This run uses the ASAP7 PDK with modified .lib files. The gates' delay, capacitance and power values were changed, so the results differ from those of the original ASAP7. The other PDK files (.lef, .gds, wire RC) are unchanged.

$ cat config.mk
export PLATFORM = asap7
export DESIGN_NAME = sbc_datapath_flat
export DESIGN_NICKNAME = d
export VERILOG_FILES = /design/src/rtl/sbc_ctrl_if.sv /design/src/rtl/sbc_datapath.sv /design/src/flat_wrapper.sv
export SDC_FILE = /design/constraint.sdc
export NUM_CORES = 1
export LEC_CHECK = 0
export BUFFER_PORTS_ARGS = -buffer_cell BUFx2_ASAP7_75t_R
export CELL_PAD_IN_SITES_DETAIL_PLACEMENT = 0
export CELL_PAD_IN_SITES_GLOBAL_PLACEMENT = 1
export CORE_UTILIZATION = 45
export CORNER = TC
export CTS_BUF_LIST = BUFx8_ASAP7_75t_R
export DETAILED_ROUTE_END_ITERATION = 10
export PLACE_DENSITY_LB_ADDON = 0.25
export SLEW_MARGIN = 25
export SYNTH_ARGS = -nofsm -noshare
export SYNTH_HDL_FRONTEND = slang
export SYNTH_SLANG_ARGS = --single-unit
export TC_NLDM_LIB_FILES = /design/modified/asap7sc7p5t_AO_RVT_TT_nldm_211120.lib /design/modified/asap7sc7p5t_INVBUF_RVT_TT_nldm_220122.lib /design/modified/asap7sc7p5t_OA_RVT_TT_nldm_211120.lib /design/modified/asap7sc7p5t_SIMPLE_RVT_TT_nldm_211120.lib /design/modified/asap7sc7p5t_SEQ_RVT_TT_nldm_220123.lib
$ cat constraint.sdc
# times in ps, capacitances in fF
create_clock -name clk -period 1910 [get_ports clk]
set_clock_uncertainty 10 [all_clocks]
set_input_delay 191 -clock clk [delete_from_list [all_inputs] [get_ports clk]]
set_output_delay 191 -clock clk [all_outputs]
set_load 3 [all_outputs]
$ cat src/rtl/sbc_ctrl_if.sv
// Control bus between the accumulator-CPU controller and its datapath.
// The controller (master) drives strobes; the datapath (slave) returns status.
interface sbc_ctrl_if;
    logic       sel;
    logic       rd;
    logic       ld_ir;
    logic       inc_pc;
    logic       halt;
    logic       ld_pc;
    logic       data_c;
    logic       ld_ac;
    logic       wr;
    logic [2:0] phase;
    logic [2:0] opcode;
    logic       zero;

    modport master (
        output sel, rd, ld_ir, inc_pc, halt,
        output ld_pc, data_c, ld_ac, wr,
        input  phase, opcode, zero
    );

    modport slave (
        input  sel, rd, ld_ir, inc_pc, halt,
        input  ld_pc, data_c, ld_ac, wr,
        output phase, opcode, zero
    );
endinterface

$ cat src/rtl/sbc_datapath.sv
// Execution datapath of the 8-phase accumulator CPU: phase counter,
// PC/IR/AC, ALU, 32x8 program/data RAM and run-control FSM.
module sbc_datapath #(
    parameter int AW = 5,
    parameter int DW = 8
) (
    input  logic          clk,
    input  logic          rst_n,
    input  logic          start,
    input  logic          prog_we,
    input  logic [AW-1:0] prog_addr,
    input  logic [DW-1:0] prog_data,
    sbc_ctrl_if.slave     ctrl,
    output logic          halted,
    output logic          running,
    output logic [AW-1:0] pc_out,
    output logic [DW-1:0] ac_out
);

    typedef enum logic [1:0] {
        S_IDLE,
        S_RUN,
        S_HALT
    } state_t;

    state_t state;
    state_t state_nxt;

    logic          run;
    logic          mem_we;
    logic [AW-1:0] mem_waddr;
    logic [DW-1:0] mem_wdata;
    logic [DW-1:0] mem [2**AW];

    logic [2:0]    ph;
    logic [AW-1:0] pc;
    logic [DW-1:0] ir;
    logic [DW-1:0] ac;
    logic [AW-1:0] addr;
    logic [DW-1:0] bus;
    logic [DW-1:0] alu;

    // Run-control state register.
    always_ff @(posedge clk or negedge rst_n) begin
        if (!rst_n) state <= S_IDLE;
        else        state <= state_nxt;
    end

    // Next state: start launches from IDLE or HALT, halt ends a run.
    always_comb begin
        state_nxt = state;
        unique case (state)
            S_IDLE:  if (start)     state_nxt = S_RUN;
            S_RUN:   if (ctrl.halt) state_nxt = S_HALT;
            S_HALT:  if (start)     state_nxt = S_RUN;
            default:                state_nxt = S_IDLE;
        endcase
    end

    // FSM outputs and RAM write-port steering (program port only when not running).
    always_comb begin
        run       = (state == S_RUN);
        running   = run;
        halted    = (state == S_HALT);
        mem_we    = prog_we;
        mem_waddr = prog_addr;
        mem_wdata = prog_data;
        if (run) begin
            mem_we    = ctrl.wr;
            mem_waddr = addr;
            mem_wdata = ac;
        end
    end

    // Address mux, data bus (RAM read beats AC) and ALU.
    always_comb begin
        addr = ctrl.sel ? pc : ir[AW-1:0];
        bus  = '0;
        if (ctrl.rd)          bus = mem[addr];
        else if (ctrl.data_c) bus = ac;
        unique case (ir[DW-1 -: 3])
            3'b010:  alu = ac + bus;
            3'b011:  alu = ac & bus;
            3'b100:  alu = ac ^ bus;
            3'b101:  alu = bus;
            default: alu = ac;
        endcase
    end

    // RAM is deliberately not reset; writes gated by FSM state above.
    always_ff @(posedge clk) begin
        if (mem_we) mem[mem_waddr] <= mem_wdata;
    end

    // Architectural registers; start from IDLE/HALT rewinds PC only.
    always_ff @(posedge clk or negedge rst_n) begin
        if (!rst_n) begin
            ph <= '0;
            pc <= '0;
            ir <= '0;
            ac <= '0;
        end else if (run) begin
            ph <= ctrl.halt ? 3'd0 : ph + 3'd1;
            if (ctrl.ld_ir) ir <= bus;
            if (ctrl.ld_ac) ac <= alu;
            if (ctrl.ld_pc)       pc <= ir[AW-1:0];
            else if (ctrl.inc_pc) pc <= pc + 1'b1;
        end else begin
            ph <= '0;
            if (start) pc <= '0;
        end
    end

    assign ctrl.phase  = ph;
    assign ctrl.opcode = ir[DW-1 -: 3];
    assign ctrl.zero   = (ac == '0);
    assign pc_out      = pc;
    assign ac_out      = ac;

endmodule

$ cat src/flat_wrapper.sv
// flat-port wrapper written by rule: the top's interface ports become plain ports
module sbc_datapath_flat 
#(
    parameter int AW = 5,
    parameter int DW = 8
)
  (clk, rst_n, start, prog_we, prog_addr, prog_data, halted, running, pc_out, ac_out, ctrl_sel, ctrl_rd, ctrl_ld_ir, ctrl_inc_pc, ctrl_halt, ctrl_ld_pc, ctrl_data_c, ctrl_ld_ac, ctrl_wr, ctrl_phase, ctrl_opcode, ctrl_zero);
  sbc_ctrl_if ctrl_i ();
  input  logic clk;
  input  logic rst_n;
  input  logic start;
  input  logic prog_we;
  input  logic [AW-1:0] prog_addr;
  input  logic [DW-1:0] prog_data;
  output logic halted;
  output logic running;
  output logic [AW-1:0] pc_out;
  output logic [DW-1:0] ac_out;
  input wire logic [$bits(ctrl_i.sel)-1:0] ctrl_sel;
  input wire logic [$bits(ctrl_i.rd)-1:0] ctrl_rd;
  input wire logic [$bits(ctrl_i.ld_ir)-1:0] ctrl_ld_ir;
  input wire logic [$bits(ctrl_i.inc_pc)-1:0] ctrl_inc_pc;
  input wire logic [$bits(ctrl_i.halt)-1:0] ctrl_halt;
  input wire logic [$bits(ctrl_i.ld_pc)-1:0] ctrl_ld_pc;
  input wire logic [$bits(ctrl_i.data_c)-1:0] ctrl_data_c;
  input wire logic [$bits(ctrl_i.ld_ac)-1:0] ctrl_ld_ac;
  input wire logic [$bits(ctrl_i.wr)-1:0] ctrl_wr;
  output wire logic [$bits(ctrl_i.phase)-1:0] ctrl_phase;
  output wire logic [$bits(ctrl_i.opcode)-1:0] ctrl_opcode;
  output wire logic [$bits(ctrl_i.zero)-1:0] ctrl_zero;
  assign ctrl_i.sel = ctrl_sel;
  assign ctrl_i.rd = ctrl_rd;
  assign ctrl_i.ld_ir = ctrl_ld_ir;
  assign ctrl_i.inc_pc = ctrl_inc_pc;
  assign ctrl_i.halt = ctrl_halt;
  assign ctrl_i.ld_pc = ctrl_ld_pc;
  assign ctrl_i.data_c = ctrl_data_c;
  assign ctrl_i.ld_ac = ctrl_ld_ac;
  assign ctrl_i.wr = ctrl_wr;
  assign ctrl_phase = ctrl_i.phase;
  assign ctrl_opcode = ctrl_i.opcode;
  assign ctrl_zero = ctrl_i.zero;
  sbc_datapath #(.AW(AW), .DW(DW)) u_core (.clk(clk), .rst_n(rst_n), .start(start), .prog_we(prog_we), .prog_addr(prog_addr), .prog_data(prog_data), .ctrl(ctrl_i), .halted(halted), .running(running), .pc_out(pc_out), .ac_out(ac_out));
endmodule
$ cat asap7_excerpts/config.mk
# From asap7/config.mk (excerpt)
# A value set with ?= is a default, which the design's own settings replace.
export DONT_USE_CELLS          = *x1p*_ASAP7* *xp*_ASAP7*
export DONT_USE_CELLS          += SDF* ICG*
export IO_PLACER_H             ?= M4
export IO_PLACER_V             ?= M5
export MIN_ROUTING_LAYER       ?= M2
export MIN_CLK_ROUTING_LAYER   ?= M4
export MAX_ROUTING_LAYER       ?= M7
$ cat asap7_excerpts/tech.lef
# From asap7/lef/asap7_tech_1x_201209.lef (excerpt)
LAYER M2
  TYPE ROUTING ;
  DIRECTION HORIZONTAL ;
  WIDTH 0.018 ;
  PITCH 0.045 0.036 ;
END M2
LAYER M3
  TYPE ROUTING ;
  DIRECTION VERTICAL ;
  PITCH 0.036 ;
  WIDTH 0.018 ;
END M3
LAYER M4
  TYPE ROUTING ;
  DIRECTION HORIZONTAL ;
  PITCH 0.048 ;
  WIDTH 0.024 ;
END M4
LAYER M5
  TYPE ROUTING ;
  DIRECTION VERTICAL ;
  PITCH 0.048 ;
  WIDTH 0.024 ;
END M5
LAYER M6
  TYPE ROUTING ;
  DIRECTION HORIZONTAL ;
  PITCH 0.064 ;
  WIDTH 0.032 ;
END M6
LAYER M7
  TYPE ROUTING ;
  DIRECTION VERTICAL ;
  PITCH 0.064 ;
  WIDTH 0.032 ;
  TYPE ROUTING ;
  DIRECTION VERTICAL ;
END M7
# From asap7/lef/asap7sc7p5t_28_R_1x_220121a.lef (excerpt)
SITE asap7sc7p5t
  CLASS CORE ;
  SIZE 0.054 BY 0.270 ;
END asap7sc7p5t
$ cat asap7_excerpts/setRC.tcl
# From asap7/setRC.tcl (excerpt)
# Resistance in kohm and capacitance in fF, per um of wire. Final timing uses extracted values instead.
set_layer_rc -layer M2 -resistance 4.62311E-02 -capacitance 1.84542E-01
set_layer_rc -layer M3 -resistance 3.63251E-02 -capacitance 1.53955E-01
set_layer_rc -layer M4 -resistance 2.03083E-02 -capacitance 1.89434E-01
set_layer_rc -layer M5 -resistance 1.93005E-02 -capacitance 1.71593E-01
set_layer_rc -layer M6 -resistance 1.18619E-02 -capacitance 1.76146E-01
set_layer_rc -layer M7 -resistance 1.25311E-02 -capacitance 1.47030E-01
set_wire_rc -signal -resistance 3.23151E-02 -capacitance 1.73323E-01
set_wire_rc -clock -resistance 5.13971E-02 -capacitance 1.44549E-01
$ cat asap7_excerpts/modified/cells.lib
/* modified .lib: these are not the original PDK's values */
/* An excerpt, not the whole library; the values are the modified ones that the flow read. Cells:
   for some kinds of gate, the type with the most total area after synthesis (run 1). Some cells of
   the worst setup path after synthesis (run 1) are included. Some of that path's arcs have their
   delay table, with only the index points near the path's slews and loads. Of an arc's conditions,
   only those that set its delay on the path are kept. The other tables are samples, cut to their
   first index points. All files have the units and conditions of the first. Everything else is left
   out. */
/* /design/modified/asap7sc7p5t_AO_RVT_TT_nldm_211120.lib (modified) */
library (asap7sc7p5t_AO_RVT_TT_nldm_211120) {
  delay_model : table_lookup;
  capacitive_load_unit (1,ff);
  leakage_power_unit : "1pW";
  time_unit : "1ps";
  voltage_unit : "1V";
  nom_voltage : 0.7;
  lu_table_template (delay_template_7x7_x1) {
    variable_1 : input_net_transition;
    variable_2 : total_output_net_capacitance;
  }
  cell (AO211x2_ASAP7_75t_R) {
    area : 0.23328;
    leakage_power () {
      value : 137.068;
    }
    pin (Y) {
      direction : output;
      function : "(A1 * A2) + (B) + (C)";
    }
    pin (A1) {
      direction : input;
      capacitance : 0.904652;
    }
    pin (A2) {
      direction : input;
      capacitance : 0.85239;
    }
    pin (B) {
      direction : input;
      capacitance : 0.820134;
    }
    pin (C) {
      direction : input;
      capacitance : 0.859869;
    }
  }
  cell (AO21x1_ASAP7_75t_R) {
    area : 0.08748;
    pin (Y) {
      direction : output;
      function : "(A1 * A2) + (B)";
      timing () {
        related_pin : "B";
        timing_sense : positive_unate;
        timing_type : combinational;
        when : "(!A1 * A2)";
        cell_rise (delay_template_7x7_x1) {
          index_1 ("10, 20, 40, 80");
          index_2 ("1.44, 2.88");
          values ( \
            "18.9774, 24.9468", \
            "22.0148, 27.9962", \
            "26.2945, 32.3403", \
            "32.118, 38.1245" \
          );
        }
      }
    }
    pin (A1) {
      direction : input;
      capacitance : 0.556025;
    }
    pin (A2) {
      direction : input;
      capacitance : 0.57002;
    }
    pin (B) {
      direction : input;
      capacitance : 0.570737;
    }
  }
}
/* /design/modified/asap7sc7p5t_INVBUF_RVT_TT_nldm_220122.lib (modified) */
library (asap7sc7p5t_INVBUF_RVT_TT_nldm_211120) {
  lu_table_template (delay_template_7x7_x1) {
    variable_1 : input_net_transition;
    variable_2 : total_output_net_capacitance;
  }
  cell (BUFx2_ASAP7_75t_R) {
    area : 0.0729;
    leakage_power () {
      value : 170.532;
    }
    pin (Y) {
      direction : output;
      function : "A";
    }
    pin (A) {
      direction : input;
      capacitance : 0.59305;
    }
  }
  cell (BUFx3_ASAP7_75t_R) {
    area : 0.08748;
    pin (Y) {
      direction : output;
      function : "A";
      timing () {
        related_pin : "A";
        timing_sense : positive_unate;
        timing_type : combinational;
        cell_rise (delay_template_7x7_x1) {
          index_1 ("5, 10, 20");
          index_2 ("2.88, 5.76, 11.52");
          values ( \
            "21.8239, 27.0161, 36.7034", \
            "23.9888, 29.1778, 38.8761", \
            "28.0078, 33.162, 42.7563" \
          );
        }
      }
    }
    pin (A) {
      direction : input;
      capacitance : 0.698845;
    }
  }
  cell (INVx1_ASAP7_75t_R) {
    area : 0.04374;
    leakage_power () {
      value : 50.1356;
    }
    pin (Y) {
      direction : output;
      function : "!A";
      timing () {
        related_pin : "A";
        timing_sense : negative_unate;
        timing_type : combinational;
        cell_fall (delay_template_7x7_x1) {
          index_1 ("20, 40, 80, 160, 320");
          index_2 ("0.72, 1.44, 2.88");
          values ( \
            "19.4037, 25.6787, 35.3313", \
            "25.4765, 34.2194, 47.1997", \
            "33.3264, 45.5384, 63.7375", \
            "43.2355, 59.9787, 85.1818", \
            "54.9262, 77.7579, 112.483" \
          );
        }
      }
    }
    pin (A) {
      direction : input;
      capacitance : 0.650924;
    }
  }
}
/* /design/modified/asap7sc7p5t_OA_RVT_TT_nldm_211120.lib (modified) */
library (asap7sc7p5t_OA_RVT_TT_nldm_211120) {
  lu_table_template (delay_template_7x7_x1) {
    variable_1 : input_net_transition;
    variable_2 : total_output_net_capacitance;
  }
  power_lut_template (power_template_7x7_x1) {
    variable_1 : input_transition_time;
    variable_2 : total_output_net_capacitance;
  }
  cell (OA211x2_ASAP7_75t_R) {
    area : 0.11664;
    pin (Y) {
      direction : output;
      function : "(A1 * B * C) + (A2 * B * C)";
      timing () {
        related_pin : "C";
        timing_sense : positive_unate;
        timing_type : combinational;
        when : "(A1 * A2 * B)";
        cell_fall (delay_template_7x7_x1) {
          index_1 ("5, 10, 20, 40");
          index_2 ("1.44, 2.88");
          values ( \
            "55.1386, 61.1804", \
            "57.5854, 63.6623", \
            "62.735, 68.8054", \
            "74.1633, 80.2247" \
          );
        }
      }
    }
    pin (A1) {
      direction : input;
      capacitance : 0.453926;
    }
    pin (A2) {
      direction : input;
      capacitance : 0.480724;
    }
    pin (B) {
      direction : input;
      capacitance : 0.366245;
    }
    pin (C) {
      direction : input;
      capacitance : 0.376142;
    }
  }
  cell (OA21x2_ASAP7_75t_R) {
    area : 0.10206;
    leakage_power () {
      value : 131.588;
    }
    pin (Y) {
      direction : output;
      function : "(A1 * B) + (A2 * B)";
      internal_power () {
        related_pin : "B";
        when : "(!A1 * A2)";
        rise_power (power_template_7x7_x1) {
          index_1 ("5, 10");
          index_2 ("1.44, 2.88, 5.76");
          values ( \
            "0.21454, 0.224908, 0.235426", \
            "0.209966, 0.220021, 0.230809" \
          );
        }
      }
    }
    pin (A1) {
      direction : input;
      capacitance : 0.515856;
    }
    pin (A2) {
      direction : input;
      capacitance : 0.543949;
    }
    pin (B) {
      direction : input;
      capacitance : 0.532568;
    }
  }
}
/* /design/modified/asap7sc7p5t_SIMPLE_RVT_TT_nldm_211120.lib (modified) */
library (asap7sc7p5t_SIMPLE_RVT_TT_nldm_211120) {
  lu_table_template (delay_template_7x7_x1) {
    variable_1 : input_net_transition;
    variable_2 : total_output_net_capacitance;
  }
  power_lut_template (power_template_7x7_x1) {
    variable_1 : input_transition_time;
    variable_2 : total_output_net_capacitance;
  }
  cell (AND2x2_ASAP7_75t_R) {
    area : 0.08748;
    leakage_power () {
      value : 98.8588;
    }
    pin (Y) {
      direction : output;
      function : "(A * B)";
      timing () {
        related_pin : "B";
        timing_sense : positive_unate;
        timing_type : combinational;
        cell_rise (delay_template_7x7_x1) {
          index_1 ("20, 40");
          index_2 ("1.44, 2.88");
          values ( \
            "37.0988, 42.6101", \
            "44.9458, 50.5919" \
          );
        }
      }
    }
    pin (A) {
      direction : input;
      capacitance : 0.546158;
    }
    pin (B) {
      direction : input;
      capacitance : 0.594744;
    }
  }
  cell (FAx1_ASAP7_75t_R) {
    area : 0.20412;
    leakage_power () {
      value : 273.724;
    }
    pin (CON) {
      direction : output;
      function : "(!A * !B) + (!A * !CI) + (!B * !CI)";
      timing () {
        related_pin : "B";
        timing_sense : negative_unate;
        timing_type : combinational;
        when : "(!A * CI)";
        cell_rise (delay_template_7x7_x1) {
          index_1 ("20, 40");
          index_2 ("0.72, 1.44, 2.88");
          values ( \
            "43.7979, 54.0413, 73.9249", \
            "54.6306, 65.0567, 84.9431" \
          );
        }
      }
    }
    pin (SN) {
      direction : output;
      function : "(A * B * !CI) + (A * !B * CI) + (!A * B * CI) + (!A * !B * !CI)";
    }
    pin (A) {
      direction : input;
      capacitance : 1.53465;
    }
    pin (B) {
      direction : input;
      capacitance : 1.67724;
    }
    pin (CI) {
      direction : input;
      capacitance : 1.25535;
    }
  }
  cell (NAND2x1_ASAP7_75t_R) {
    area : 0.08748;
    leakage_power () {
      value : 107.658;
    }
    pin (Y) {
      direction : output;
      function : "(!A) + (!B)";
      timing () {
        related_pin : "A";
        timing_sense : negative_unate;
        timing_type : combinational;
        cell_rise (delay_template_7x7_x1) {
          index_1 ("40, 80, 160");
          index_2 ("2.88, 5.76, 11.52");
          values ( \
            "49.8251, 67.7685, 102.76", \
            "68.1258, 90.4377, 126.522", \
            "93.8818, 124.757, 171.776" \
          );
        }
      }
      internal_power () {
        related_pin : "B";
        rise_power (power_template_7x7_x1) {
          index_1 ("5, 10");
          index_2 ("0.72, 1.44");
          values ( \
            "0.279209, 0.290316", \
            "0.268224, 0.276926" \
          );
        }
      }
    }
    pin (A) {
      direction : input;
      capacitance : 0.92087;
    }
    pin (B) {
      direction : input;
      capacitance : 0.921008;
    }
  }
  cell (NOR3x1_ASAP7_75t_R) {
    area : 0.16038;
    leakage_power () {
      value : 105.865;
    }
    pin (Y) {
      direction : output;
      function : "(!A * !B * !C)";
      timing () {
        related_pin : "A";
        timing_sense : negative_unate;
        timing_type : combinational;
        cell_rise (delay_template_7x7_x1) {
          index_1 ("5, 10");
          index_2 ("0.72, 1.44, 2.88");
          values ( \
            "12.0956, 16.0395, 23.7002", \
            "13.8733, 17.9265, 25.5304" \
          );
        }
      }
    }
    pin (A) {
      direction : input;
      capacitance : 1.35532;
    }
    pin (B) {
      direction : input;
      capacitance : 1.31656;
    }
    pin (C) {
      direction : input;
      capacitance : 1.27226;
    }
  }
  cell (OR3x1_ASAP7_75t_R) {
    area : 0.08748;
    leakage_power () {
      value : 131.386;
    }
    pin (Y) {
      direction : output;
      function : "(A) + (B) + (C)";
    }
    pin (A) {
      direction : input;
      capacitance : 0.66249;
    }
    pin (B) {
      direction : input;
      capacitance : 0.619429;
    }
    pin (C) {
      direction : input;
      capacitance : 0.61975;
    }
  }
  cell (OR4x1_ASAP7_75t_R) {
    area : 0.10206;
    pin (Y) {
      direction : output;
      function : "(A) + (B) + (C) + (D)";
      timing () {
        related_pin : "D";
        timing_sense : positive_unate;
        timing_type : combinational;
        cell_fall (delay_template_7x7_x1) {
          index_1 ("10, 20, 40");
          index_2 ("0.72, 1.44, 2.88");
          values ( \
            "39.9457, 44.2474, 51.2411", \
            "41.9219, 46.2458, 53.2388", \
            "45.5389, 49.8501, 56.8077" \
          );
        }
      }
    }
    pin (A) {
      direction : input;
      capacitance : 0.667716;
    }
    pin (B) {
      direction : input;
      capacitance : 0.618078;
    }
    pin (C) {
      direction : input;
      capacitance : 0.61351;
    }
    pin (D) {
      direction : input;
      capacitance : 0.6353;
    }
  }
  cell (TIEHIx1_ASAP7_75t_R) {
    area : 0.04374;
    leakage_power () {
      value : 0.657625;
    }
    pin (H) {
      direction : output;
      function : "1";
    }
  }
  cell (XNOR2x2_ASAP7_75t_R) {
    area : 0.16038;
    leakage_power () {
      value : 212.883;
    }
    pin (Y) {
      direction : output;
      function : "(A * B) + (!A * !B)";
      timing () {
        related_pin : "A";
        timing_sense : positive_unate;
        timing_type : combinational;
        when : "B";
        cell_rise (delay_template_7x7_x1) {
          index_1 ("5, 10, 20");
          index_2 ("1.44, 2.88, 5.76");
          values ( \
            "37.0912, 43.3509, 54.1007", \
            "39.0469, 45.3057, 56.0577", \
            "42.8547, 49.0928, 59.8048" \
          );
        }
      }
    }
    pin (A) {
      direction : input;
      capacitance : 1.06019;
    }
    pin (B) {
      direction : input;
      capacitance : 1.02498;
    }
  }
}
/* /design/modified/asap7sc7p5t_SEQ_RVT_TT_nldm_220123.lib (modified) */
library (asap7sc7p5t_SEQ_RVT_TT_nldm_220123) {
  lu_table_template (delay_template_7x7) {
    variable_1 : input_net_transition;
    variable_2 : total_output_net_capacitance;
  }
  power_lut_template (passive_power_template_7x1) {
    variable_1 : input_transition_time;
  }
  cell (DFFHQNx1_ASAP7_75t_R) {
    area : 0.2916;
    leakage_power () {
      value : 179.195;
    }
    pin (QN) {
      direction : output;
      function : "IQN";
      timing () {
        related_pin : "CLK";
        timing_sense : non_unate;
        timing_type : rising_edge;
        cell_rise (delay_template_7x7) {
          index_1 ("5, 10, 20");
          index_2 ("0.72, 1.44, 2.88");
          values ( \
            "63.7644, 70.3916, 81.1851", \
            "66.1114, 72.746, 83.5418", \
            "70.5427, 77.1792, 87.9738" \
          );
        }
      }
    }
    pin (CLK) {
      direction : input;
      capacitance : 0.417768;
      internal_power () {
        when : "(!D * !QN)";
        fall_power (passive_power_template_7x1) {
          index_1 ("5, 10, 20");
          values ( \
            "0.820587, 0.815679, 0.807244" \
          );
        }
      }
    }
    pin (D) {
      direction : input;
      capacitance : 0.491763;
    }
    ff (IQN,IQNN) {
      clocked_on : "CLK";
      next_state : "!D";
    }
  }
}
# results with the modified .lib
The excerpt's cells in the synthesized netlist (run 1)
- instances and area (cell type ; number ; total area (um^2)):
    DFFHQNx1 ; 256 ; 74.650
    NAND2x1 ; 359 ; 31.405
    OA21x2 ; 278 ; 28.373
    OA211x2 ; 113 ; 13.180
    BUFx2 ; 115 ; 8.384
    AND2x2 ; 87 ; 7.611
    AO211x2 ; 28 ; 6.532
    AO21x1 ; 72 ; 6.299
    OR3x1 ; 30 ; 2.624
    INVx1 ; 40 ; 1.750
    BUFx3 ; 16 ; 1.400
    OR4x1 ; 8 ; 0.816
    NOR3x1 ; 5 ; 0.802
    FAx1 ; 1 ; 0.204
    XNOR2x2 ; 1 ; 0.160
    TIEHIx1 ; 1 ; 0.044
    types not in the excerpt (29) ; 236 ; 35.575
    total ; 1646 ; 219.808

Slew, load and delay along the worst setup path after synthesis (run 1)
Ideal clock, no wire load.
- path type: input -> register
- input arrival: 191.0 ps
- arcs (cell type ; arc ; edge in and out ; input slew (ps) ; load capacitance (fF) ; cell delay (ps)):
    BUFx3 ; A to Y ; rise to rise ; 0.0 ; 6.34 ; 25.8
    BUFx2 ; A to Y ; rise to rise ; 27.8 ; 5.26 ; 40.2
    AND2x2 ; B to Y ; rise to rise ; 33.2 ; 1.70 ; 43.3
    AOI21x1 ; B to Y ; rise to fall ; 21.1 ; 6.18 ; 26.5
    NAND2x1 ; A to Y ; fall to rise ; 58.0 ; 3.81 ; 64.5
    AO21x1 ; B to Y ; rise to rise ; 76.7 ; 1.47 ; 31.8
    OA31x2 ; A3 to Y ; rise to rise ; 18.3 ; 0.38 ; 38.8
    OA211x2 ; C to Y ; rise to rise ; 14.0 ; 2.09 ; 46.1
    AO21x1 ; B to Y ; rise to rise ; 25.6 ; 1.99 ; 25.5
    INVx1 ; A to Y ; rise to fall ; 23.6 ; 1.68 ; 28.9
    FAx1 ; B to CON ; fall to rise ; 32.2 ; 1.58 ; 62.7
    INVx1 ; A to Y ; rise to fall ; 89.4 ; 1.18 ; 42.7
    OA21x2 ; A1 to Y ; fall to fall ; 49.9 ; 0.37 ; 46.6
    OA211x2 ; C to Y ; fall to fall ; 13.0 ; 2.14 ; 62.1
    OR4x1 ; D to Y ; fall to fall ; 26.8 ; 1.49 ; 47.7
    AO21x1 ; A2 to Y ; fall to fall ; 20.7 ; 0.37 ; 22.5
    OA211x2 ; C to Y ; fall to fall ; 7.9 ; 0.59 ; 53.0
    BUFx2 ; A to Y ; fall to fall ; 18.9 ; 0.49 ; 26.4
- arrival: 925.9 ps
- data required time: 1888.7 ps
- setup slack: 962.8 ps

# results with the modified .lib
==> impl_metrics.py, run 1 <==
metrics = {
    "run_status": {
        "status": "finished clean",
    },
    "synthesis": {
        "synth_area_um2": 220,
        "yosysMostFrequentCell": "NAND2x1",
        "synth_cell_types": 45,
        "synth_warnings": 1,
        "syn_inst": 1646,
        "yosys.area.top_type": "DFFHQNx1",
        "syn_area_per_cell_um2": 0.134,
        "async_flop_share": 0.0922,
        "synth-seq-area-share": 0.384,
        "synth_seq_cells": 282,
        "yosys-top-cells-count": "NAND2x1, OA21x2, DFFHQNx1",
        "synth_ff_type": "DFFHQNx1",
        "synth.top_cell.area_share": 0.340,
        "synthTopCellsByArea": "DFFHQNx1, NAND2x1, OA21x2, OA211x2, DFFASRHQNx1",
    },
    "power_and_ir_drop": {
        "powerDensity_nw_per_um2": 4910,
        "p_clk_frac": 0.118,
        "p_sw_mw": 0.333,
        "swShare": 0.291,
        "peakVddDrop_uv": 2480,
        "p_comb_frac": 0.437,
        "p_leak_nw": 175,
        "internal_power_mw": 0.810,
        "seq_power_share": 0.445,
    },
    "global_route": {
        "grt_use_total": 0.109,
        "grt_first_pass_wirelength_um": 7990,
        "grt_max_degree": 66,
        "grt_overflow": 0,
        "grt_pass1_vias": 13200,
    },
    "sta": {
        "hold_viol": 0,
        "tightest_slew_ps": 234,
        "tns_ps": 0,
        "maxSlewViolCount": 0,
        "maxSlewHeadroom": 0.270,
        "fin_crit_ps": 1178,
        "finalSetupViolations": 0,
        "period_share": 0.617,
        "fmax_mhz": 849,
        "rsz0062_at_grt": "false",
    },
    "setup_path": {
        "endpoint_kind": "flop",
        "path_class": "in2reg",
        "cp.buffers_inverters": 4,
        "critPathTopFamily": "compound AO/OA/AOI/OAI gates",
        "cp-start-kind": "input port",
        "critPathRequiredTime_ps": 1987,
        "slowest_delay_ps": 131,
        "path_cells": "BUFx2, BUFx3, INVx1, AO21x1, OA211x2, AO22x1, OA222x2, OA211x2, OA22x2, FAx1, INVx1, OA21x2, OA211x2, OR4x1, NAND2x1, OA211x2",
        "crit_arrival_ps": 1254,
        "cpMaxStageDelayCell": "INVx1",
        "cpMostUsedCell": "OA211x2",
        "crit_fanout": 51,
    },
    "die": {
        "core_area_um2": 482,
        "dieHeight_um": 24.1,
        "io_pins": 48,
        "row_count": 81,
        "die_area_um2": 581,
        "start_util": 0.456,
        "die_width_um": 24.1,
    },
    "clocking": {
        "clockBufferDepth": 3,
        "clk_pin_slew_worst_paths_ps": 19,
        "cts_resized": 0,
        "clock_latency_ps": 120,
        "cts.sinks": 282,
        "cts_inserted_buffers": 31,
        "ctsHtreeMaxLevel": 1,
        "cts_tree": "done",
        "postCtsHoldBufs": 0,
        "cts_setup_buffers": 0,
        "cts-root-buf": "BUFx8",
    },
    "route": {
        "firstDrtPassIters": 4,
        "drt_iter0_markers": 305,
        "vias": 15700,
        "routed_wl_um": 5450,
        "drt-vias-per-instance": 8.41,
        "drtAntennaViolNets": 0,
        "drc": 0,
        "post_drt_wl_per_cell_um": 2.91,
    },
    "final_layout": {
        "diodes": 0,
        "nNetsFinal": 1714,
        "multiInputGateArea_um2": 123,
        "fillers": 2394,
        "drive_gt1_frac": 0.424,
        "area_growth_pct": 6.04,
        "register_area_um2": 84.5,
        "fin_area_um2": 233,
    },
    "flow_run": {
        "maxCapViolCount": 0,
    },
    "place": {
        "dp_hpwl_um": 3700,
        "postPlaceCellArea_um2": 222,
        "gp_congestion": 0.584,
        "portBuffers": 47,
    },
    "worst_hold_path": {
        "hp-class": "reg2reg",
    },
}
## cell usage in the layout (no fill, tap or decap), drive strengths merged, types with 19 or more instances in the layout
cell / n
DFFHQN: 256
DFFASRHQN: 26
AND3: 37
NAND2: 361
BUF: 154
OR2: 19
AO21: 72
AND2: 87
OR3: 30
OA21: 278
INV: 57
AO211: 28
TIEHI: 26
AOI21: 35
OA211: 113
OAI21: 22
## power by group through the flow
stage	Sequential (mW)	Clock [mW]	Combinational (mW)
4_1_cts	0.509	0.137	0.496
6_report	0.509	0.135	0.499
2_1_floorplan	0.504	0	0.453
3_5_place_dp	0.519	0	0.494
3_3_place_gp	0.520	0	0.491
5_1_grt	0.513	0.143	0.517
## logic make-up (layout without fill, tap and decap cells)
logic type	Yosys count	in the layout	synth area share
AO/OA/AOI/OAI	623	623	0.332
XOR/XNOR	2	2	0.00146
buffers and inverters	174	211	0.0535
AND/OR/NAND/NOR	562	562	0.227
flip-flops	282	282	0.384
adder cells (fa/ha/maj)	2	2	0.00153
other	1	26	0.000199
## worst reg2reg max path, stage by stage, from the launching register on
cell and delay, ps:
DFFASRHQNx1 118, NAND2x2 42, BUFx3 80, OAI21x1 79, BUFx6f 57, NAND2x1 118
OA211x2 53, OA31x2 49, OA211x2 49, AO21x1 28, INVx1 32, FAx1 72
INVx1 51, OA21x2 50, OA211x2 64, OR4x1 49, NAND2x1 20, OA211x2 43
## sequential cells by signal, indices dropped and copies added, names as in the netlist
register / flops
u_core.mem: 256
u_core.ac_out: 8
u_core.ir: 8
u_core.pc_out: 5
u_core.ctrl.phase: 3
u_core.state: 2
## layout make-up
type                       instances  area share
clock inverter                    15     0.00338
timing repair buffer             115      0.0417
tie                               26     0.00488
multi-input combinational       1189       0.530
clock buffer                      39      0.0293
inverter                          42     0.00807
sequential                       282       0.363
tap                              162      0.0203
## final timing paths
kind	end	slack, ps	startpoint	cells after the start
hold reg to reg	u_core.mem[3][4]$_DFFE_PP_	64	u_core.mem[3][4]$_DFFE_PP_	1
max in group asynchronous	u_core.ctrl.phase[2]$_DFF_PN0_	1770	rst_n	1
setup reg to reg	u_core.ac_out[6]$_DFFE_PN0P_	825	u_core.pc_out[1]$_DFFE_PN0P_	17
hold / removal	u_core.mem[3][4]$_DFFE_PP_	64	u_core.mem[3][4]$_DFFE_PP_	1
setup / recovery	u_core.ac_out[6]$_DFFE_PN0P_	732	ctrl_sel	16
min in group asynchronous	u_core.ir[6]$_DFFE_PN0P_	74	rst_n	1
## metrics by stage
stage,worst slack (ps),cells,utilization,hold slack [ps],total power [mW]
after global routing,706,1870,0.484,66.8,1.17
final,732,1870,0.484,63.5,1.14
after floorplan,963,1671,-,59.8,0.957
after global placement,641,1768,0.459,62.4,1.01
after CTS,750,1838,0.478,63.3,1.14
after detailed placement,624,1784,0.462,63.1,1.01
## per-layer routing
metal	GRT usage	wire (µm)	vias up
M5	0.0129	77	0
M2	0.282	2360	8978
M3	0.215	2580	839
M6	0	0	0
M7	0	0	-
M1	-	-	5837
M4	0.0204	431	65
Power figures use the tool's default switching activity.
==> run 2: changes to the inputs <==
Settings changed: ABC_AREA from default to 1.
Clock period 1910 ps to 1020 ps, I/O delays scaled along.
# results with the modified .lib
==> run 2 against run 1 <==
Clock power is 93% higher. Largest cell class unchanged. Die area rose by 6.4%. Flip-flop and latch count did not move. Critical path depth increased by 3. Non-clock buffer count decreased by 22. Via count increased by 2.5%. Count of clock-buffer cells in the layout did not move. Critical endpoint unchanged. Cell count increased by 15%.
==> impl_metrics.py, run 2 <==
metrics = {
    "global_route": {
        "grt_overflow": 0,
        "grt_first_pass_wirelength_um": 7980,
        "grt_use_total": 0.103,
        "grt_max_degree": 38,
        "grt_pass1_vias": 14200,
    },
    "place": {
        "portBuffers": 47,
        "dp_hpwl_um": 3560,
        "dpl_worst_slack_ps": 150,
        "gp_congestion": 0.562,
        "postPlaceCellArea_um2": 233,
    },
    "run_status": {
        "status": "finished clean",
    },
    "die": {
        "dieHeight_um": 24.9,
        "core_area_um2": 517,
        "die_width_um": 24.9,
        "start_util": 0.455,
        "die_area_um2": 618,
        "row_count": 84,
        "io_pins": 48,
    },
    "final_layout": {
        "fin_util": 0.471,
        "drive_gt1_frac": 0.230,
        "nNetsFinal": 1985,
        "top_register": "u_core.mem",
        "largest_reg_flops": 256,
        "final_common_cell": "INVx1",
        "fin_area_um2": 244,
        "area_growth_pct": 3.61,
        "final_cell_mix": "INVx1, NAND2x1, OA21x2, DFFHQNx1, AO21x1",
        "diodes": 0,
    },
    "setup_path": {
        "cp.depth": 19,
        "path_class": "reg2reg",
        "cp.buffers_inverters": 4,
        "crit_fanout": 12,
        "cpMostUsedCell": "AOI21x1",
        "crit_arrival_ps": 904,
        "worstRegToRegCells": 19,
        "crit_start": "u_core.pc_out[0]$_DFFE_PN0P_",
        "critPathRequiredTime_ps": 1094,
        "slowest_delay_ps": 122,
        "cp-start-kind": "flop",
        "path_cells": "INVx4, NAND2x2, BUFx3, AO21x1, AOI22x1, AOI21x1, AOI21x1, NAND2x1, AOI21x1, NOR2x1, INVx1, FAx1, INVx1, AOI211x1, AO21x1, AOI21x1, NAND2x1, AOI21x1, NOR2x1",
        "r2r-start": "u_core.pc_out[0]$_DFFE_PN0P_",
        "endpoint_kind": "flop",
        "critPathTopFamily": "buffers and inverters",
        "cpMaxStageDelayCell": "DFFASRHQNx1",
    },
    "sta": {
        "hold_viol": 0,
        "maxSlewViolCount": 0,
        "finalSetupViolations": 0,
        "tns_ps": 0,
        "period_share": 0.814,
        "rsz0062_at_grt": "false",
        "fmax_mhz": 1210,
        "maxSlewHeadroom": 0.274,
        "timing.final.ws_setup_ps": 190,
        "fin_crit_ps": 830,
        "tightest_slew_ps": 232,
    },
    "route": {
        "firstDrtPassIters": 3,
        "drt_iter0_markers": 219,
        "routed_wl_um": 5320,
        "post_drt_wl_per_cell_um": 2.48,
        "vias": 16100,
        "drtAntennaViolNets": 0,
        "drt-vias-per-instance": 7.50,
        "drc": 0,
    },
    "synthesis": {
        "synthSimpleGateAreaFrac": 0.157,
        "synth_area_um2": 235,
        "yosys-top-cells-count": "INVx1, NAND2x1, OA21x2",
        "synth-seq-area-share": 0.359,
        "synth_seq_cells": 282,
        "synth_cell_types": 38,
        "yosysMostFrequentCell": "INVx1",
        "synthXorXnorAreaFrac": 0.00205,
        "synth.top_cell.area_share": 0.318,
        "synth_adder_area_share": 0.000868,
        "synth_comb_area_leader": "compound AO/OA/AOI/OAI gates",
        "synth_warnings": 1,
        "yosys.area.top_type": "DFFHQNx1",
        "syn_inst": 1990,
        "synth_compound_area_frac": 0.359,
        "synthTopCellsByArea": "DFFHQNx1, OA21x2, NAND2x1, AOI21x1, AO21x1",
        "syn_area_per_cell_um2": 0.118,
        "synth_ff_type": "DFFHQNx1",
        "async_flop_share": 0.0922,
    },
    "power_and_ir_drop": {
        "powerDensity_nw_per_um2": 9490,
        "seq_power_share": 0.439,
        "p_clk_frac": 0.113,
        "p_leak_nw": 171,
        "p_comb_frac": 0.448,
        "power_mw": 2.31,
        "p_sw_mw": 0.778,
        "internal_power_mw": 1.53,
        "swShare": 0.337,
        "peakVddDrop_uv": 2040,
    },
    "clocking": {
        "cts-root-buf": "BUFx8",
        "ctsHtreeMaxLevel": 1,
        "cts.sinks": 282,
        "cts_resized": 0,
        "cts_inserted_buffers": 31,
        "cts_tree": "done",
        "clockBufferDepth": 3,
        "clk_pin_slew_worst_paths_ps": 21,
        "clock_latency_ps": 116,
    },
    "flow_run": {
        "maxCapViolCount": 0,
    },
    "worst_hold_path": {
        "hp-class": "in2async",
    },
}
## run 2: changes by cell type after synthesis, moves of 19 or more
| cell | before | now |
|---|---|---|
| AND2x2 | 87 | 6 |
| AND3x1 | 37 | 56 |
| AO211x2 | 28 | 0 |
| AO21x1 | 72 | 213 |
| AOI21x1 | 35 | 196 |
| BUFx2 | 115 | 136 |
| BUFx3 | 16 | 41 |
| INVx1 | 40 | 300 |
| NAND2x1 | 359 | 280 |
| NOR2x1 | 9 | 53 |
| OA211x2 | 113 | 2 |
| OAI21x1 | 22 | 58 |
| OR3x1 | 30 | 5 |
## run 2: logic make-up after synthesis
group / after synthesis
AO/OA/AOI/OAI: 789
XOR/XNOR: 3
adder cells (fa/ha/maj): 1
buffers and inverters: 497
flip-flops: 282
other: 1
AND/OR/NAND/NOR: 417
## run 2: layout make-up
class	instances	area, µm²
timing repair buffer	93	8.72
clock inverter	17	1.24
multi-input combinational	1210	122
tap	168	4.90
tie	26	1.14
sequential	282	84.5
inverter	314	14.0
fill	2771	273
clock buffer	39	6.82
## run 2: through the flow
step | cells | hold slack [ps]
global route | 2149 | 2.58
global placement | 2078 | 80.8
CTS | 2137 | 3.69
floorplan | 2015 | 63.2
detailed placement | 2078 | 80.8
finish | 2149 | 7.09
## run 2: final timing paths
path,endpoint,slack (ps)
worst max-delay path,u_core.ac_out[6]$_DFFE_PN0P_,190
worst min-delay path,u_core.ir[6]$_DFFE_PN0P_,7
worst max register to register,u_core.ac_out[6]$_DFFE_PN0P_,190
worst min register to register,u_core.state[0]$_DFFE_PN0P_,80
max in group asynchronous,u_core.ir[3]$_DFFE_PN0P_,950
min in group clk,u_core.state[1]$_DFFE_PN0P_,15
## run 2: repair_timing
action,in CTS,in global routing
setup buffers,0,0
hold buffers,3,0
endpoints found under the hold margin,28,0
## run 2: power by group through the flow
| stage | logic [mW] | registers (mW) | clock network (mW) |
|---|---|---|---|
| detailed placement | 1.02 | 1.04 | 0 |
| finish | 1.04 | 1.01 | 0.261 |
| global route | 1.09 | 1.03 | 0.276 |
| floorplan | 0.916 | 1.02 | 0 |
| CTS | 1.03 | 1.02 | 0.264 |
| global placement | 1.02 | 1.04 | 0 |
## run 2: per-layer routing
metal / routed length [µm] / share of wire / vias to the layer above / global-route usage
M4: 408 / 0.077 / 97 / 0.0204
M5: 113 / 0.021 / 0 / 0.0145
M7: 0 / 0 / - / 0
M1: - / - / 6328 / -
M6: 0 / 0 / 0 / 0
M3: 2530 / 0.47 / 685 / 0.207
M2: 2270 / 0.43 / 9005 / 0.257
==> run 3: changes to the inputs <==
Clock period 1020 ps to 820 ps, I/O delays scaled along.
# results with the modified .lib
==> run 3 against run 2 <==
Power is 23% higher. Setup slack got worse by 150 ps. Worst hold slack better by 0.14 ps. Routed wire length up 1.3%. Die area stayed put. Critical path depth shrank 2. Design area rose by 0.20%. Highest routed layer unchanged.
==> impl_metrics.py, run 3 (synthesized netlist as in run 2, its figures left out) <==
metrics = {
    "run_status": {
        "status": "finished clean",
    },
    "sta": {
        "timing.final.ws_setup_ps": 38.1,
        "tns_ps": 0,
        "maxSlewViolCount": 0,
        "period_share": 0.954,
        "fin_crit_ps": 782,
        "maxSlewHeadroom": 0.284,
        "tightest_slew_ps": 229,
        "hold_viol": 0,
        "holdWs_ps": 7.23,
        "fmax_mhz": 1280,
        "finalSetupViolations": 0,
        "rsz0062_at_grt": "false",
    },
    "flow_run": {
        "maxCapViolCount": 0,
    },
    "final_layout": {
        "area_growth_pct": 3.82,
        "nNetsFinal": 2005,
        "fin_util": 0.472,
        "top_register": "u_core.mem",
        "diodes": 0,
        "drive_gt1_frac": 0.232,
        "final_common_cell": "INVx1",
        "largest_reg_flops": 256,
        "final_cell_mix": "INVx1, NAND2x1, OA21x2, DFFHQNx1, AO21x1",
    },
    "die": {
        "start_util": 0.455,
        "core_area_um2": 517,
        "die_width_um": 24.9,
        "die_area_um2": 618,
        "dieHeight_um": 24.9,
        "io_pins": 48,
        "row_count": 84,
    },
    "global_route": {
        "grt_overflow": 0,
        "grt_use_total": 0.104,
        "grt_pass1_vias": 14300,
        "grt_first_pass_wirelength_um": 8080,
        "grt_max_degree": 41,
    },
    "route": {
        "vias": 16400,
        "drt-vias-per-instance": 7.56,
        "firstDrtPassIters": 4,
        "wl_m4_um": 399,
        "drc": 0,
        "drtAntennaViolNets": 0,
        "m2_length_um": 2290,
        "routed_wl_um": 5400,
        "drt_iter0_markers": 281,
        "post_drt_wl_per_cell_um": 2.49,
        "m3_length_um": 2610,
    },
    "clocking": {
        "cts_resized": 0,
        "clk_pin_slew_worst_paths_ps": 19,
        "cts.sinks": 282,
        "cts-root-buf": "BUFx8",
        "postCtsHoldBufs": 7,
        "ctsHtreeMaxLevel": 1,
        "cts_tree": "done",
        "cts_inserted_buffers": 31,
        "clockBufferDepth": 3,
        "cts_setup_buffers": 0,
        "clock_latency_ps": 113,
    },
    "setup_path": {
        "crit_fanout": 35,
        "critPathRequiredTime_ps": 894,
        "r2r_slack_ps": 38,
        "path_class": "reg2reg",
        "crit_arrival_ps": 856,
        "endpoint_kind": "flop",
        "cp-start-kind": "flop",
    },
    "power_and_ir_drop": {
        "powerDensity_nw_per_um2": 11700,
        "p_leak_nw": 173,
        "internal_power_mw": 1.89,
        "peakVddDrop_uv": 2320,
        "p_comb_frac": 0.455,
        "p_clk_frac": 0.104,
        "seq_power_share": 0.441,
        "p_sw_mw": 0.962,
        "swShare": 0.337,
    },
    "place": {
        "gp_congestion": 0.562,
        "dpl_worst_slack_ps": 9.44,
        "portBuffers": 47,
        "dp_hpwl_um": 3580,
    },
    "worst_hold_path": {
        "hp-class": "in2async",
    },
}
-- run 3: cell count changes in the layout (fill, tap and decap cells not counted) --
cell and delta:
CKINVDCx5p33 -1, INVx3 -2, BUFx10 -1, INVx1 +8
BUFx2 +4, BUFx3 +18, BUFx12f -1, BUFx12 +3
BUFx6f -3, BUFx8 -4, INVx2 -6
-- run 3: layout make-up --
class                           instances  area [µm²]
Clock buffer                           35        6.12
Fill cell                            2746         273
Clock inverter                         16       0.773
Timing Repair Buffer                  113        10.4
Tie cell                               26        1.14
Multi-Input combinational cell       1210         122
Sequential cell                       282        84.5
Tap cell                              168        4.90
Inverter                              314        14.0
-- run 3: power groups by stage --
| stage | combinational (mW) | sequential, mW | clock [mW] |
|---|---|---|---|
| finish | 1.30 | 1.26 | 0.296 |
| global placement | 1.27 | 1.29 | 0 |
| floorplan | 1.14 | 1.27 | 0 |
| global route | 1.36 | 1.27 | 0.314 |
| CTS | 1.29 | 1.26 | 0.300 |
| detailed placement | 1.28 | 1.28 | 0 |
-- run 3: routing by layer --
metal,vias to the layer above,share of wire,track usage
M1,6363,-,-
M2,9153,0.42,0.259
M3,749,0.48,0.211
M4,99,0.074,0.0172
M5,0,0.019,0.0137
M6,0,0,0
M7,-,0,0
-- run 3: final timing paths --
path | from | end | depth (start not counted)
worst max-delay path | u_core.ir[0]$_DFFE_PN0P_ | u_core.ac_out[6]$_DFFE_PN0P_ | 17
worst min-delay path | rst_n | u_core.ir[6]$_DFFE_PN0P_ | 3
worst max register to register | u_core.ir[0]$_DFFE_PN0P_ | u_core.ac_out[6]$_DFFE_PN0P_ | 17
worst min register to register | u_core.state[0]$_DFFE_PN0P_ | u_core.state[0]$_DFFE_PN0P_ | 1
max in group asynchronous | rst_n | u_core.ctrl.phase[1]$_DFF_PN0_ | 3
min in group clk | ctrl_ld_pc | u_core.pc_out[0]$_DFFE_PN0P_ | 3
-- run 3: critical path, stage by stage (launching register included) --
cell	delay [ps]
DFFASRHQNx1	115
NOR2x2	49
INVx5	94
BUFx3	79
AO21x1	30
AO21x1	21
AOI21x1	12
OAI21x1	38
AOI21x1	25
AOI21x1	31
FAx1	61
INVx1	44
AOI211x1	30
AOI21x1	29
OAI21x1	22
AOI21x1	17
AOI21x1	14
NOR2x1	15
-- run 3: through the flow --
step / std cells / area [µm²] / power (mW)
6_report: 2164 / 244 / 2.86
5_1_grt: 2164 / 244 / 2.95
4_1_cts: 2152 / 242 / 2.85
3_5_place_dp: 2094 / 235 / 2.56
3_3_place_gp: 2094 / 235 / 2.56
2_1_floorplan: 2015 / 236 / 2.41
